Note: the PDK is modified. The flow below ran on IHP SG13G2 with a modified .lib file, in which the cells' delays, pin capacitances and power were randomly rescaled. The results are therefore not those of the original IHP SG13G2. The other PDK files (.lef, .gds, wire RC) are unchanged.

## config.mk

```make
export PLATFORM = ihp-sg13g2
export DESIGN_NAME = parking_gate_sensor
export DESIGN_NICKNAME = d
export VERILOG_FILES = /design/src/rtl/parking_pkg.sv /design/src/rtl/sensor_filter.sv /design/src/rtl/parking_gate_sensor.sv
export SDC_FILE = /design/constraint.sdc
export NUM_CORES = 1
export LEC_CHECK = 0
export ABC_AREA = 1
export BUFFER_PORTS_ARGS = -buffer_cell sg13g2_buf_2
export CORE_UTILIZATION = 55
export DETAILED_ROUTE_END_ITERATION = 7
export HOLD_SLACK_MARGIN = 0.1
export LIB_FILES = /design/modified/sg13g2_stdcell_typ_1p20V_25C.lib
export PLACE_DENSITY_LB_ADDON = 0.05
export RECOVER_POWER = 50
export SYNTH_ARGS = -nofsm -noshare
export SYNTH_HDL_FRONTEND = slang
export SYNTH_SLANG_ARGS = --single-unit
export TNS_END_PERCENT = 10
```

## constraint.sdc

```tcl
create_clock -name clk -period 4.6 [get_ports clk]
set_clock_uncertainty 0.2 [all_clocks]
set_input_delay 0.92 -clock clk [delete_from_list [all_inputs] [get_ports clk]]
set_output_delay 0.92 -clock clk [all_outputs]
set_load 0.1 [all_outputs]
```

## src/rtl/parking_pkg.sv

```systemverilog
// Shared types for the parking gate beam sensor: FSM states, 2-bit sensor codes {a,b}.
// Optional debounce filter is enabled with the PARKING_GATE_DEBOUNCE_EN macro.
package parking_pkg;

    typedef enum logic [2:0] {
        IDLE,
        EN_A,
        EN_AB,
        EN_B,
        EX_B,
        EX_BA,
        EX_A,
        WAIT_CLEAR
    } gate_state_t;

    typedef logic [1:0] sensor_code_t;

    localparam sensor_code_t S_CLR = 2'b00;
    localparam sensor_code_t S_B   = 2'b01;
    localparam sensor_code_t S_A   = 2'b10;
    localparam sensor_code_t S_AB  = 2'b11;

    localparam int TIMER_W = 16;

    // Sensor pattern that keeps each state where it is; any other code is a step or a jump.
    function automatic sensor_code_t state_code(input gate_state_t st);
        sensor_code_t code;
        case (st)
            EN_A, EX_A:   code = S_A;
            EN_AB, EX_BA: code = S_AB;
            EN_B, EX_B:   code = S_B;
            default:      code = S_CLR;
        endcase
        return code;
    endfunction

    function automatic logic is_jump(input sensor_code_t from_code, input sensor_code_t to_code);
        return (from_code ^ to_code) == 2'b11;
    endfunction

endpackage

```

## src/rtl/sensor_filter.sv

```systemverilog
// Per-beam 2-flop synchroniser followed by an optional stability filter.
// With PARKING_GATE_DEBOUNCE_EN defined, a change passes after DEBOUNCE_CYCLES stable samples.
module sensor_filter #(
    parameter int DEBOUNCE_CYCLES = 4
) (
    input  logic clk,
    input  logic reset,
    input  logic i_raw,
    output logic o_filt
);

    logic r_meta;
    logic r_sync;

    always_ff @(posedge clk or posedge reset) begin
        if (reset) begin
            r_meta <= 1'b0;
            r_sync <= 1'b0;
        end else begin
            r_meta <= i_raw;
            r_sync <= r_meta;
        end
    end

`ifdef PARKING_GATE_DEBOUNCE_EN
    logic       r_filt;
    logic [7:0] r_cnt;

    // r_cnt counts consecutive samples disagreeing with r_filt; any agreement restarts it.
    always_ff @(posedge clk or posedge reset) begin
        if (reset) begin
            r_filt <= 1'b0;
            r_cnt  <= 8'd0;
        end else if (r_sync == r_filt) begin
            r_cnt <= 8'd0;
        end else if (r_cnt == 8'(DEBOUNCE_CYCLES - 1)) begin
            r_filt <= r_sync;
            r_cnt  <= 8'd0;
        end else begin
            r_cnt <= r_cnt + 8'd1;
        end
    end

    assign o_filt = r_filt;
`else
    // No filtering: the synchronised level feeds the FSM whatever DEBOUNCE_CYCLES says.
    if (DEBOUNCE_CYCLES >= 1) begin : g_pass
        assign o_filt = r_sync;
    end else begin : g_pass_any
        assign o_filt = r_sync;
    end
`endif

endmodule

```

## src/rtl/parking_gate_sensor.sv

```systemverilog
// Two-beam parking gate direction decoder: emits entry/exit/error pulses from beam order.
// Debounce on the beams is compiled in with the PARKING_GATE_DEBOUNCE_EN macro.
module parking_gate_sensor
    import parking_pkg::*;
#(
    parameter int DEBOUNCE_CYCLES = 4,
    parameter int TIMEOUT_CYCLES  = 1000
) (
    input  logic clk,
    input  logic reset,
    input  logic sensor_a,
    input  logic sensor_b,
    output logic inc_car,
    output logic dec_car,
    output logic busy,
    output logic error
);

    logic         w_a_filt;
    logic         w_b_filt;
    sensor_code_t w_s;

    gate_state_t  r_state;
    gate_state_t  w_state_next;
    logic [TIMER_W-1:0] r_timer;
    logic         w_timing;
    logic         w_inc_next;
    logic         w_dec_next;
    logic         w_err_next;
    logic         r_inc;
    logic         r_dec;
    logic         r_err;

    sensor_filter #(.DEBOUNCE_CYCLES(DEBOUNCE_CYCLES)) u_filter_a (
        .clk    (clk),
        .reset  (reset),
        .i_raw  (sensor_a),
        .o_filt (w_a_filt)
    );

    sensor_filter #(.DEBOUNCE_CYCLES(DEBOUNCE_CYCLES)) u_filter_b (
        .clk    (clk),
        .reset  (reset),
        .i_raw  (sensor_b),
        .o_filt (w_b_filt)
    );

    assign w_s      = {w_a_filt, w_b_filt};
    assign w_timing = (r_state != IDLE) && (r_state != WAIT_CLEAR);

    always_ff @(posedge clk or posedge reset) begin
        if (reset) begin
            r_state <= IDLE;
            r_timer <= '0;
            r_inc   <= 1'b0;
            r_dec   <= 1'b0;
            r_err   <= 1'b0;
        end else begin
            r_state <= w_state_next;
            r_inc   <= w_inc_next;
            r_dec   <= w_dec_next;
            r_err   <= w_err_next;
            if ((w_state_next != r_state) || !w_timing) begin
                r_timer <= '0;
            end else begin
                r_timer <= r_timer + 1'b1;
            end
        end
    end

    // A one-bit change is a forward or backward step; a two-bit change is illegal.
    always_comb begin
        w_state_next = r_state;
        w_inc_next   = 1'b0;
        w_dec_next   = 1'b0;
        w_err_next   = 1'b0;
        if (r_state == WAIT_CLEAR) begin
            if (w_s == S_CLR) begin
                w_state_next = IDLE;
            end
        end else if (w_s != state_code(r_state)) begin
            if (is_jump(state_code(r_state), w_s)) begin
                w_state_next = WAIT_CLEAR;
                w_err_next   = 1'b1;
            end else begin
                case (r_state)
                    IDLE:  w_state_next = (w_s == S_A)  ? EN_A  : EX_B;
                    EN_A:  w_state_next = (w_s == S_AB) ? EN_AB : IDLE;
                    EN_AB: w_state_next = (w_s == S_B)  ? EN_B  : EN_A;
                    EN_B: begin
                        if (w_s == S_CLR) begin
                            w_state_next = IDLE;
                            w_inc_next   = 1'b1;
                        end else begin
                            w_state_next = EN_AB;
                        end
                    end
                    EX_B:  w_state_next = (w_s == S_AB) ? EX_BA : IDLE;
                    EX_BA: w_state_next = (w_s == S_A)  ? EX_A  : EX_B;
                    EX_A: begin
                        if (w_s == S_CLR) begin
                            w_state_next = IDLE;
                            w_dec_next   = 1'b1;
                        end else begin
                            w_state_next = EX_BA;
                        end
                    end
                    default: w_state_next = IDLE;
                endcase
            end
        end else if (w_timing && (r_timer == TIMER_W'(TIMEOUT_CYCLES - 1))) begin
            w_state_next = WAIT_CLEAR;
            w_err_next   = 1'b1;
        end
    end

    always_comb begin
        busy    = (r_state != IDLE);
        inc_car = r_inc;
        dec_car = r_dec;
        error   = r_err;
    end

endmodule

```

## ihp-sg13g2_excerpts/config.mk

```make
# From ihp-sg13g2/config.mk (excerpt)
# The design's config.mk overrides what is set with ?=.
export DONT_USE_CELLS += \
sg13g2_lgcp_1 \
sg13g2_sighold \
sg13g2_slgcp_1 \
sg13g2_dfrbp_2
export IO_PLACER_V ?= Metal2
export IO_PLACER_H ?= Metal3
export CORE_MARGIN ?= 17.5
export PLACE_DENSITY ?= 0.65
export MIN_ROUTING_LAYER    ?= Metal2
export MAX_ROUTING_LAYER    ?= Metal5
```

## ihp-sg13g2_excerpts/tech.lef

```lef
# From ihp-sg13g2/lef/sg13g2_tech.lef (excerpt)
LAYER Metal2
  TYPE ROUTING ;
  DIRECTION VERTICAL ;
  PITCH 0.48 ;
  WIDTH 0.20 ;
END Metal2
LAYER Metal3
  TYPE ROUTING ;
  DIRECTION HORIZONTAL ;
  PITCH 0.42 ;
  WIDTH 0.20 ;
END Metal3
LAYER Metal4
  TYPE ROUTING ;
  DIRECTION VERTICAL ;
  PITCH 0.48 ;
  WIDTH 0.20 ;
END Metal4
LAYER Metal5
  TYPE ROUTING ;
  DIRECTION HORIZONTAL ;
  PITCH 0.42 ;
  WIDTH 0.20 ;
END Metal5
# From ihp-sg13g2/lef/sg13g2_stdcell.lef (excerpt)
SITE CoreSite
  CLASS CORE ;
  SIZE 0.48 BY 3.78 ;
END CoreSite
```

## ihp-sg13g2_excerpts/setRC.tcl

```tcl
# From ihp-sg13g2/setRC.tcl (excerpt)
# kohm/um and pF/um, for estimates until the routed wires are extracted.
set_layer_rc -layer Metal2 -resistance 2.53519E-03 -capacitance 1.69121E-04
set_layer_rc -layer Metal3 -resistance 1.54329E-03 -capacitance 1.82832E-04
set_layer_rc -layer Metal4 -resistance 6.31424E-04 -capacitance 1.66454E-04
set_layer_rc -layer Metal5 -resistance 6.84051E-04 -capacitance 8.57431E-05
set_wire_rc -signal -resistance 2.07259E-03 -capacitance 1.73072E-04
set_wire_rc -clock -resistance 2.48603E-03 -capacitance 1.44812E-04
```

## ihp-sg13g2_excerpts/modified/cells.lib

```liberty
/* modified .lib (not the original values) */
/* Excerpt of the modified library that the flow read. Cells: for some kinds of gate, the type with
   the most total area after synthesis of the first run. Some cells of the worst setup path after
   synthesis of the first run are included. Delay tables are given for some arcs of that path, cut
   to the rows and columns near its slews and loads. Further tables are examples, with their first
   few index points only. Other cells, attributes and tables are omitted. */
/* /design/modified/sg13g2_stdcell_typ_1p20V_25C.lib (modified) */
library (sg13g2_stdcell_typ_1p20V_25C) {
  delay_model : table_lookup;
  capacitive_load_unit (1,pf);
  leakage_power_unit : "1pW";
  time_unit : "1ns";
  voltage_unit : "1V";
  input_threshold_pct_fall : 50;
  input_threshold_pct_rise : 50;
  nom_voltage : 1.2;
  output_threshold_pct_fall : 50;
  output_threshold_pct_rise : 50;
  slew_lower_threshold_pct_fall : 20;
  slew_lower_threshold_pct_rise : 20;
  slew_upper_threshold_pct_fall : 80;
  slew_upper_threshold_pct_rise : 80;
  power_lut_template (POWER_7x7ds1) {
    variable_1 : input_transition_time;
    variable_2 : total_output_net_capacitance;
  }
  lu_table_template (TIMING_DELAY_7x7ds1) {
    variable_1 : input_net_transition;
    variable_2 : total_output_net_capacitance;
  }
  power_lut_template (passive_POWER_7x1ds1) {
    variable_1 : input_transition_time;
  }
  cell (sg13g2_and2_1) {
    area : 9.072;
    cell_leakage_power : 260.083;
    pin (X) {
      direction : "output";
      function : "(A*B)";
      timing () {
        related_pin : "A";
        timing_sense : positive_unate;
        timing_type : combinational;
        cell_rise (TIMING_DELAY_7x7ds1) {
          index_1 ("0.0186, 0.0966, 0.174");
          index_2 ("0.001, 0.0234");
          values ( \
            "0.0543639, 0.110767", \
            "0.0807595, 0.137961", \
            "0.098081, 0.15596" \
          );
        }
      }
    }
    pin (A) {
      direction : "input";
      capacitance : 0.00188149;
    }
    pin (B) {
      direction : "input";
      capacitance : 0.00187673;
    }
  }
  cell (sg13g2_buf_8) {
    area : 23.5872;
    cell_leakage_power : 1129.08;
    pin (X) {
      direction : "output";
      function : "A";
      timing () {
        related_pin : "A";
        timing_sense : positive_unate;
        timing_type : combinational;
        cell_rise (TIMING_DELAY_7x7ds1) {
          index_1 ("0.0186, 0.0966");
          index_2 ("0.001, 0.1872, 0.312");
          values ( \
            "0.0424615, 0.0978204, 0.131159", \
            "0.0711957, 0.127448, 0.160674" \
          );
        }
      }
    }
    pin (A) {
      direction : "input";
      capacitance : 0.00925104;
    }
  }
  cell (sg13g2_dfrbpq_1) {
    area : 48.9888;
    cell_leakage_power : 847.457;
    pin (Q) {
      direction : "output";
      function : "IQ";
      timing () {
        related_pin : "CLK";
        timing_sense : non_unate;
        timing_type : rising_edge;
        cell_fall (TIMING_DELAY_7x7ds1) {
          index_1 ("0.0186, 0.0966, 0.174");
          index_2 ("0.0234, 0.039, 0.0648");
          values ( \
            "0.288583, 0.336349, 0.415185", \
            "0.340657, 0.388612, 0.467407", \
            "0.375508, 0.42341, 0.502181" \
          );
        }
      }
    }
    pin (CLK) {
      direction : "input";
      capacitance : 0.00216035;
      internal_power () {
        rise_power (passive_POWER_7x1ds1) {
          index_1 ("0.0186, 0.0966");
          values ( \
            "0.0152446, 0.0147115" \
          );
        }
      }
    }
    pin (D) {
      direction : "input";
      capacitance : 0.0011073;
    }
    pin (RESET_B) {
      direction : "input";
      capacitance : 0.00396759;
    }
    ff (IQ,IQN) {
      clear : "RESET_B'";
      clocked_on : "CLK";
      next_state : "D";
    }
  }
  cell (sg13g2_inv_1) {
    area : 5.4432;
    cell_leakage_power : 143.647;
    pin (Y) {
      direction : "output";
      function : "!(A)";
      timing () {
        related_pin : "A";
        timing_sense : negative_unate;
        timing_type : combinational;
        cell_fall (TIMING_DELAY_7x7ds1) {
          index_1 ("0.0966, 0.174, 0.3294");
          index_2 ("0.0648, 0.108");
          values ( \
            "0.21366, 0.309006", \
            "0.259858, 0.357974", \
            "0.33725, 0.447722" \
          );
        }
      }
    }
    pin (A) {
      direction : "input";
      capacitance : 0.00286745;
    }
  }
  cell (sg13g2_nand2_1) {
    area : 7.2576;
    cell_leakage_power : 196.614;
    pin (Y) {
      direction : "output";
      function : "!(A*B)";
      timing () {
        related_pin : "A";
        timing_sense : negative_unate;
        timing_type : combinational;
        cell_rise (TIMING_DELAY_7x7ds1) {
          index_1 ("0.0186, 0.0966");
          index_2 ("0.001, 0.0234, 0.039");
          values ( \
            "0.031578, 0.120736, 0.180833", \
            "0.0607508, 0.180023, 0.242264" \
          );
        }
      }
    }
    pin (A) {
      direction : "input";
      capacitance : 0.00210673;
    }
    pin (B) {
      direction : "input";
      capacitance : 0.00217403;
    }
  }
  cell (sg13g2_nor2_1) {
    area : 7.2576;
    cell_leakage_power : 111.117;
    pin (Y) {
      direction : "output";
      function : "!(A+B)";
      internal_power () {
        related_pin : "B";
        rise_power (POWER_7x7ds1) {
          index_1 ("0.0186, 0.0966, 0.174");
          index_2 ("0.001, 0.0234, 0.039");
          values ( \
            "0.00309172, 0.00367, 0.00367347", \
            "0.00297626, 0.00331942, 0.00336858", \
            "0.00318954, 0.0032888, 0.00331515" \
          );
        }
      }
    }
    pin (A) {
      direction : "input";
      capacitance : 0.00237173;
    }
    pin (B) {
      direction : "input";
      capacitance : 0.00227687;
    }
  }
  cell (sg13g2_nor3_1) {
    area : 9.072;
    pin (Y) {
      direction : "output";
      function : "!(A+B+C)";
      timing () {
        related_pin : "C";
        timing_sense : negative_unate;
        timing_type : combinational;
        cell_rise (TIMING_DELAY_7x7ds1) {
          index_1 ("0.0966, 0.174, 0.3294");
          index_2 ("0.001, 0.0234");
          values ( \
            "0.0695374, 0.248228", \
            "0.083866, 0.274613", \
            "0.103904, 0.326651" \
          );
        }
      }
    }
    pin (A) {
      direction : "input";
      capacitance : 0.00234856;
    }
    pin (B) {
      direction : "input";
      capacitance : 0.00235736;
    }
    pin (C) {
      direction : "input";
      capacitance : 0.00226103;
    }
  }
  cell (sg13g2_o21ai_1) {
    area : 9.072;
    cell_leakage_power : 276.075;
    pin (Y) {
      direction : "output";
      function : "!((A1+A2)*B1)";
      timing () {
        related_pin : "A1";
        timing_sense : negative_unate;
        timing_type : combinational;
        cell_rise (TIMING_DELAY_7x7ds1) {
          index_1 ("0.0186, 0.0966, 0.174");
          index_2 ("0.001, 0.0234");
          values ( \
            "0.05481, 0.183374", \
            "0.0781856, 0.209946", \
            "0.0933849, 0.232687" \
          );
        }
      }
    }
    pin (A1) {
      direction : "input";
      capacitance : 0.00370871;
    }
    pin (A2) {
      direction : "input";
      capacitance : 0.00367466;
    }
    pin (B1) {
      direction : "input";
      capacitance : 0.00353059;
    }
  }
  cell (sg13g2_or2_1) {
    area : 9.072;
    cell_leakage_power : 222.896;
    pin (X) {
      direction : "output";
      function : "(A+B)";
      timing () {
        related_pin : "A";
        timing_sense : positive_unate;
        timing_type : combinational;
        cell_rise (TIMING_DELAY_7x7ds1) {
          index_1 ("0.0186, 0.0966, 0.174");
          index_2 ("0.001, 0.0234");
          values ( \
            "0.054112, 0.117447", \
            "0.0897892, 0.153627", \
            "0.112797, 0.177469" \
          );
        }
      }
    }
    pin (A) {
      direction : "input";
      capacitance : 0.00261688;
    }
    pin (B) {
      direction : "input";
      capacitance : 0.00243495;
    }
  }
  cell (sg13g2_xnor2_1) {
    area : 14.5152;
    cell_leakage_power : 364.214;
    pin (Y) {
      direction : "output";
      function : "!(A^B)";
      timing () {
        related_pin : "A";
        timing_sense : non_unate;
        timing_type : combinational;
        cell_rise (TIMING_DELAY_7x7ds1) {
          index_1 ("0.0186, 0.0966, 0.174");
          index_2 ("0.001, 0.0234");
          values ( \
            "0.0728908, 0.249796", \
            "0.109797, 0.292901", \
            "0.132723, 0.330132" \
          );
        }
      }
      internal_power () {
        related_pin : "B";
        rise_power (POWER_7x7ds1) {
          index_1 ("0.0186, 0.0966, 0.174");
          index_2 ("0.001, 0.0234");
          values ( \
            "0.00851149, 0.00847611", \
            "0.00815069, 0.00831938", \
            "0.00815666, 0.00833429" \
          );
        }
      }
    }
    pin (A) {
      direction : "input";
      capacitance : 0.00416012;
    }
    pin (B) {
      direction : "input";
      capacitance : 0.00376535;
    }
  }
}
```

Results with the modified .lib:
After elaboration in Yosys (flattened, before gate mapping)
Index checks and enable logic that the tools add are counted.
{ "totals": {"register_bits": 26, "input_bits": 4, "output_inout_bits": 4, "wordCells": 67} }
{ "classes": {"n_addsub": 1, "eq_ne": 15, "n_mux": 31, "bitwise_logic": 1, "reduce_logical": 10} }
{ "ops": {"columns": ["op", "count"], "rows": [
  ["$mux 3", 8],
  ["$pmux 3 s7", 1],
  ["$add 16x1->16 const B", 1],
  ["$eq 16x10->1 const B", 1],
  ["$mux 16", 1],
  ["$mux 2", 7],
  ["$mux 1", 13],
  ["$eq 3x3->1 const B", 4],
  ["$eq 2x2->1 const B", 3],
  ["$eq 3x2->1 const B", 2],
  ["$pmux 2 s3", 1],
  ["$reduce_or 2->1", 3],
  ["$eq 3x1->1 const B", 1],
  ["$logic_not 3->1", 1],
  ["$ne 3x3->1", 1],
  ["$ne 3x3->1 const B", 1],
  ["$reduce_bool 3->1", 1],
  ["$eq 2x1->1 const B", 1],
  ["$logic_and 1x1->1", 2],
  ["$logic_not 2->1", 1],
  ["$ne 2x2->1", 1],
  ["$xor 2x2->2", 1],
  ["$logic_not 1->1", 1],
  ["$logic_or 1x1->1", 1]
]} }

Depth between registers and ports, before layout
Gate-level depths: netlist of the first run.
{ "logic_depth": {"depth_word": 15, "ltp_mapped": 15, "ltp_nobuf": 14} }

Modules after synthesis
From an unflattened synthesis of the first run, not the netlist that was laid out.
{ "hier_totals": {"hier_cells": 202, "hier_area_um2": 2959.2} }
{ "modules_own_cells": {"columns": ["module", "n_inst", "cells_each", "area_each_um2"], "rows": [
  ["parking_gate_sensor", 1, 196, 2741.5],
  ["sensor_filter", 2, 3, 108.9]
]} }

Least setup slack after synthesis of the first run
OpenSTA, ideal clock, no wires.
{ "synth_path": {"path_kind": "register -> output", "startpoint": "reg r_state[1]", "endpoint": "out busy", "t_arrival_ns": 0.766, "t_required_ns": 3.480, "setup_slack_ns": 2.714, "stages_incl_launch_ff": 3, "n_path_buf": 0, "path_cell_list": "dfrbpq_1 -> nor3_1 -> inv_1"} }
{ "synth_between": {"elab_chain_len": 1} }
{ "synth_lines": {"columns": ["item", "line_no", "source"], "rows": [
  ["from (decl)", "parking_gate_sensor.sv:23", "gate_state_t r_state;"],
  ["from (signal assigned)", "parking_gate_sensor.sv:59", "r_state <= w_state_next;"],
  ["$reduce_bool 3->1", "parking_gate_sensor.sv:118", "busy = (r_state != IDLE);"],
  ["to (decl)", "parking_gate_sensor.sv:15", "output logic busy,"]
]} }
Every way passes these cells.

Final worst setup path of the first run
Same ends and word-level chain as after synthesis.

Use of the excerpt's cells after synthesis of the first run
{ "synth_cell_usage": {"columns": ["cell_type", "count", "total_area_um2"], "rows": [
  ["dfrbpq_1", 26, 1273.7],
  ["nor2_1", 32, 232.2],
  ["nor3_1", 20, 181.4],
  ["xnor2_1", 10, 145.2],
  ["inv_1", 19, 103.4],
  ["and2_1", 8, 72.6],
  ["nand2_1", 9, 65.3],
  ["o21ai_1", 6, 54.4],
  ["buf_8", 1, 23.6],
  ["or2_1", 1, 9.1],
  ["types not in the excerpt (12)", 52, 656.8],
  ["all cells", 184, 2817.8]
]} }

Cell delays on the worst setup path before layout of the first run
OpenSTA, ideal clock, no wires.
{ "synth_path_start": {"path_kind": "register -> output", "launch_clk_at_ns": 0.0000} }
{ "synth_arcs": {"columns": ["cell_type", "arc", "edge_in_out", "input_slew_ns", "output_load_pF", "arc_delay_ns", "out_arrival_ns"], "rows": [
  ["dfrbpq_1", "CLK -> Q", "rise -> fall", 0.0000, 0.0359, 0.3143, 0.3143],
  ["nor3_1", "C -> Y", "fall -> rise", 0.1598, 0.0074, 0.1352, 0.4495],
  ["inv_1", "A -> Y", "rise -> fall", 0.1295, 0.1022, 0.3169, 0.7664]
]} }
{ "synth_path_end": {"t_arrival_ns": 0.7664, "t_required_ns": 3.4800, "setup_slack_ns": 2.7136} }

Results with the modified .lib:
==> metrics.md, run 1 <==
| Metric | Value |
|---|---|
| CP top delay family | buffers and inverters |
| Core Area | 4834 um2 |
| Hold path depth | 1 |
| PwrDens | 316.0 nW/um2 |
| Reg-to-reg endpoint | r_timer[5] |
| # fillers | 247 |
| Maximum vdd drop | 4.746 mV |
| Routed WL per cell | 20.94 um |
| Average size of a mapped cell | 15.31 um2 |
| Layout area overhead | 6.954% |
| Row count | 18 |
| Number of max-fanout violations in the final report | 0 |
| Hold EP | r_timer[0] |
| DP HPWL | 3384 um |
| Net Count, Synth | 188 |
| Slew margin rel. | 89.54% |
| CTS root buf | buf_4 |
| Vias in the first global route | 1259 |
| Reg-to-reg setup timing slack | 2650 ps |
| TritonCTS buffer count | 5 |
| Total track usage | 5.927% |
| Worst Path Required | 3480 ps |
| Die area | 11360 um2 |
| Finish-stage setup viols | 0 |
| Final Core Density | 62.35% |
| Reg clk slew, reported paths | 40 ps |
| Vias post-DR | 1254 |
| Starting Density | 58.30% |
| Multi-input logic area | 1348 um2 |
| IO buf count | 7 |
| Leak | 167.0 nW |
| CP Class | flip-flop to primary output |
| Initial DRC count | 104 |
| Via density | 6.029 |
| Tap Count | 0 |
| Setup bufs post-CTS | 0 |
| Syn. warnings | 1 |
| Worst-path cell chain | buf_1 > nor3_1 > inv_1 > buf_2 |
| Setup tns final | 0 ps |
| Metal3 usage in global routing | 8.963% |
| Worst path max stage delay | 250 ps |
| Startpoint Class | flip-flop |
| Post-synth top area share | 45.20% |
| CP max stage cell | dfrbpq_1 |
| Crit share post-route | 42.54% |
| Chip width | 106.6 um |
| Worst Path Buf+Inv | 3 |
| Fin crit period | 1957 ps |
| Synthesized cell area | 2818 um2 |
| Final ANT Viol Nets | 0 |
| Hold Fails Final Rpt | 0 |
| Fmax | 0.5111 GHz |
| Routed WL | 4356 um |
| Fraction of layout cells with a size suffix above 1 | 22.60% |
| H-Tree Depth | 2 |
| Top cells by count, synth | 32 x nor2_1, 26 x dfrbpq_1, 20 x nor3_1 |
| Die Height | 106.6 um |
| Hold Startpoint | r_timer[0] |
| Status | completed |
| First-pass iteration count of the detailed router | 4 |
| Clk Latency, worst-skew pair | 140 ps |
| Largest area contributor in the netlist | dfrbpq_1 |
| Boundary Pins | 8 |
| CTS tree | built |
| CP max FO | 8 |
| Max-Cap Viols | 0 |
| Register area | 1274 um2 |
| Worst reg2reg path depth | 15 |
| Actual slew at the worst max-slew pin | 262.3 ps |
| Max Slew Vio Count | 0 |
| Most Used Layer, Global Route | Metal2 |
| Final GP Congestion | 0.4902 |
| Top-count cell post-synth | nor2_1 |
| Drt drc | 0 |
| Clock Sinks | 26 |
| Metal2 Use GR | 15.46% |
| Netlist cell types | 22 |
| Flip-flop and latch count after synthesis | 26 |
| Ant diodes | 0 |
| Gr ovfl total | 0 |
| Primary FF master, synth | dfrbpq_1 |
| Critical Path Sink Type | primary output |
| Syn Inst Count | 184 |
| CTS Buffer Depth | 2 |
| Metal4 usage | 0.08684% |
| Hold crit path type | flip-flop to flip-flop |
| Global-route wire length before repair | 7279 um |
| RSZ-0062 raised after global routing | false |
| Synth top area cells | dfrbpq_1 45%, nor2_1 8.2%, nor3_2 8.1% |
| Crit path arrival time | 840 ps |
| Largest net degree at the start of global routing | 9 |
| Fin nets | 212 |
| Sequential area share after synthesis | 45.20% |
| FF-to-FF Start | r_state[0] |
| Antenna violations before repair | 0 |
-- worst max-delay path by stage --
stage	from	to	slack, ps	depth (start not counted)
6_report	r_state[1]	busy	2640	4
3_5_place_dp	reset	r_timer[6]	2750	5
3_3_place_gp	r_state[1]	busy	2800	4
2_1_floorplan	r_state[1]	busy	2710	2
4_1_cts	r_state[1]	busy	2590	4
5_1_grt	r_state[0]	r_timer[5]	2380	15
-- cell usage in the layout (no fill, tap or decap) --
cell / count
inv_2: 4
buf_1: 13
or2_1: 1
nor3_2: 14
and2_1: 8
dlygate4sd3_1: 2
nor2b_2: 2
nor2b_1: 5
nand2_2: 4
o21ai_1: 6
nor4_1: 2
buf_2: 6
nand2_1: 10
nor4_2: 2
nand3_1: 3
xnor2_1: 10
nor2_1: 33
inv_1: 20
buf_4: 5
nor2_2: 10
dfrbpq_1: 26
xor2_1: 2
nor3_1: 20
-- per-stage QoR --
step	total power, mW	cells	setup WS, ps	hold WS, ps	cell area (um2)
after floorplan	0.8109	184	2714	54.34	2818
final	0.9522	208	2643	191.4	3014
after global routing	1.006	208	2376	213.6	3014
after detailed placement	0.8632	199	2750	59.18	2916
after global placement	0.8540	199	2798	55.32	2916
after CTS	0.9627	208	2592	194.0	3035
-- what timing repair did --
action | 4_1_cts | 5_1_grt
endpoints found under the setup margin | 0 | 0
endpoints found under the hold margin | 2 | 0
gates resized for setup | 0 | 0
hold buffers | 2 | 0
-- layer usage --
layer,routed length [um],up-vias
Metal1,-,658
Metal2,2251,561
Metal3,1887,35
Metal4,217,0
Metal5,0,-
-- cells by family after synthesis --
| logic type | synth area share [%] |
|---|---|
| buffers and inverters | 6.439 |
| xor gates and xnor gates | 6.182 |
| and+or+nand+nor | 40.24 |
| DFF | 45.20 |
| AOI/OAI and AO/OA | 1.932 |
-- sequential cells by signal, indices dropped and copies added (netlist names) --
name               flops
u_filter_b.r_meta      1
u_filter_a.o_filt      1
r_state                3
u_filter_a.r_meta      1
r_timer               16
error                  1
dec_car                1
u_filter_b.o_filt      1
inc_car                1
-- layout make-up --
| type | instances | share of cell area [%] |
|---|---|---|
| Multi-Input combinational cell | 132 | 44.73 |
| Sequential cell | 26 | 42.26 |
| Timing Repair Buffer | 19 | 5.539 |
| Inverter | 24 | 4.576 |
| Clock buffer | 7 | 2.890 |
-- power by group --
group / switching [mW] / internal, mW / total, mW
sequential: 0.0101 / 0.470 / 0.480
clock: 0.0444 / 0.0536 / 0.0981
combinational: 0.225 / 0.149 / 0.374
Power figures use the tool's default switching activity.
==> run 2: changes to the inputs <==
- CORE_UTILIZATION: 55 -> 54
- clock period: 4.6 -> 1.8 ns (I/O delays scaled with it)
Results with the modified .lib:
==> metrics.md, run 2 (synthesis gave the netlist of run 1 again) <==
| Metric | Value |
|---|---|
| CTS Buffer Depth | 2 (unchanged) |
| Max Slew Vio Count | 0 (unchanged) |
| Die Height | 107.2 um (+0.62%) |
| Fmax | 0.5905 GHz |
| Max FFs per register | 16 (unchanged) |
| Final ANT Viol Nets | 0 (unchanged) |
| Finish-stage setup viols | 0 (unchanged) |
| Total track usage | 5.619% (-0.31 points) |
| Initial DRC count | 60 (-42%) |
| H-Tree Depth | 2 (unchanged) |
| Critical Path Sink Type | flip-flop |
| Final GP Congestion | 0.4896 (-0.12%) |
| CP Class | flip-flop to flip-flop |
| Biggest regs | r_timer: 16 flops, r_state: 3 flops |
| Crit share post-route | 94.09% |
| Most frequent cells in the layout | 32 x nor2_1, 22 x buf_1, 20 x dfrbpq_1 |
| Boundary Pins | 8 (unchanged) |
| IO buf count | 7 (unchanged) |
| Commonest non-fill, non-tap cell in the layout | nor2_1 |
| Largest Register | r_timer |
| Slew margin rel. | 92.50% (+3.0 points) |
| PwrDens | 809.7 nW/um2 (+160%) |
| Seq pwr share | 48.3% (-2.1 points) |
| Reg clk slew, reported paths | 40 ps (about the same) |
| Drt drc | 0 (unchanged) |
| Fin nets | 226 (+6.6%) |
| Clk Latency, worst-skew pair | 140 ps (about the same) |
| Antenna violations before repair | 0 (unchanged) |
| Hold crit path type | flip-flop to flip-flop |
| Max-Cap Viols | 0 (unchanged) |
| Actual slew at the worst max-slew pin | 188.0 ps (-74.26 ps) |
| Die area | 11500 um2 (+1.2%) |
| Switching portion of total power | 29.58% (+0.19 points) |
| Switch Pwr | 0.7667 mW (+170%) |
| Vias in the first global route | 1285 (+2.1%) |
| TritonCTS buffer count | 5 (unchanged) |
| CTS root buf | buf_4 |
| Largest net degree at the start of global routing | 9 (unchanged) |
| CTS tree | built |
| Leak | 155.8 nW (-6.7%) |
| Status | completed |
| Row count | 18 (unchanged) |
| Layout area overhead | 13.59% |
| Via density | 5.721 (-5.1%) |
| Worst Path Required | 1560 ps (-1920 ps) |
| Fin crit period | 1694 ps |
| Setup tns final | 0 ps (unchanged) |
| Ant diodes | 0 (unchanged) |
| Maximum vdd drop | 7.462 mV (+57%) |
| WHS | 161.9 ps (-29.46 ps) |
| Clock Sinks | 26 (unchanged) |
| Routed WL | 4466 um (+2.5%) |
| Power share of the combinational group | 42.0% (+2.7 points) |
| Chip width | 107.2 um (+0.62%) |
| Routed WL per cell | 20.12 um (-3.9%) |
| Tap Count | 0 (unchanged) |
| Gr ovfl total | 0 (unchanged) |
| CP max FO | 7 (-1) |
| Internal | 1.825 mW (+170%) |
| Number of max-fanout violations in the final report | 0 (unchanged) |
| Clk pwr share | 9.7% (-0.6 points) |
| DP HPWL | 3300 um (-2.5%) |
| Crit path arrival time | 1450 ps (+610 ps) |
| Startpoint Class | flip-flop |
| Global-route wire length before repair | 7250 um (-0.40%) |
| First-pass iteration count of the detailed router | 4 (unchanged) |
| Core Area | 4866 um2 (+0.68%) |
| Starting Density | 57.90% (-0.39 points) |
| Vias post-DR | 1270 (+1.3%) |
| Hold Fails Final Rpt | 0 (unchanged) |
| Fraction of layout cells with a size suffix above 1 | 29.28% (+6.7 points) |
==> run 2: cell count changes in the layout (fill, tap and decap cells not counted), moves of 2 or more <==
cell,change
nor3_1,-2
dfrbpq_1,-6
nand2_1,-3
inv_4,+2
dlygate4sd3_1,+2
buf_1,+9
nand2_2,+3
nor2b_2,+2
nor3_2,+2
dfrbpq_2,+6
nor2b_1,-2
buf_2,+2
==> run 2: power by group through the flow <==
stage               Sequential, mW  Clock [mW]  Combinational [mW]
floorplan                     1.29           0               0.778
global placement              1.26           0               0.966
detailed placement            1.26           0               0.995
CTS                           1.26       0.258                1.01
global route                  1.26       0.272                1.18
finish                        1.25       0.251                1.09
==> run 2: worst max-delay path: stages (launching register included) <==
cell and delay, ps:
dfrbpq_2 310, inv_2 70, nor2_2 60, nor2_1 30, nor2_1 40, nor2_1 40, nor2_2 100, nor2b_2 120
nor3_2 30, nor2b_2 90, nor3_1 60, nor2b_2 40, nand2_2 90, buf_1 120, nor3_1 100
==> run 2: area by class of cell <==
cell class / instances / area (um2)
repair buffers: 33 / 297.6
fillers: 265 / 1666
flip-flops and latches: 26 / 1285
inverters: 24 / 147.0
multi-input cells: 132 / 1384
clock buffers: 7 / 87.09
==> run 2: path summary, 6_finish.rpt <==
check	start	to	slack, ps	cells after the start
setup / recovery	r_state[2]	r_timer[2]	110	14
hold / removal	r_timer[0]	r_timer[0]	160	1
setup reg to reg	r_state[2]	r_timer[2]	110	14
hold reg to reg	r_timer[0]	r_timer[0]	160	1
max in group asynchronous	reset	r_timer[3]	720	4
min in group asynchronous	reset	u_filter_b.o_filt	350	2
==> run 2: metrics by stage <==
stage / cells / total power [mW] / instance area, um2 / util [%] / setup slack [ps]
floorplan: 184 / 2.072 / 2818 / - / 11.85
global placement: 200 / 2.222 / 2932 / 60.25 / 10.51
detailed placement: 200 / 2.254 / 2932 / 60.25 / -49.40
CTS: 211 / 2.520 / 3090 / 63.50 / 1.602
global route: 222 / 2.712 / 3201 / 65.77 / -32.42
finish: 222 / 2.591 / 3201 / 65.77 / 106.4
==> run 2: routing by layer <==
layer,wire length [um],share of wire [%],up-vias,global-route usage [%]
Metal4,75,1.7,0,0
Metal2,2509,56,565,14.44
Metal1,-,-,684,-
Metal3,1881,42,21,8.728
Metal5,0,0,-,0
==> run 2: what timing repair did <==
| item | in CTS | in global routing |
|---|---|---|
| endpoints found under the hold margin | 4 | 0 |
| endpoints found under the setup margin | 15 | 15 |
| resized for setup | 3 | 9 |
| pin swaps | 0 | 8 |
| hold buffers | 4 | 0 |
| setup buffers | 0 | 11 |
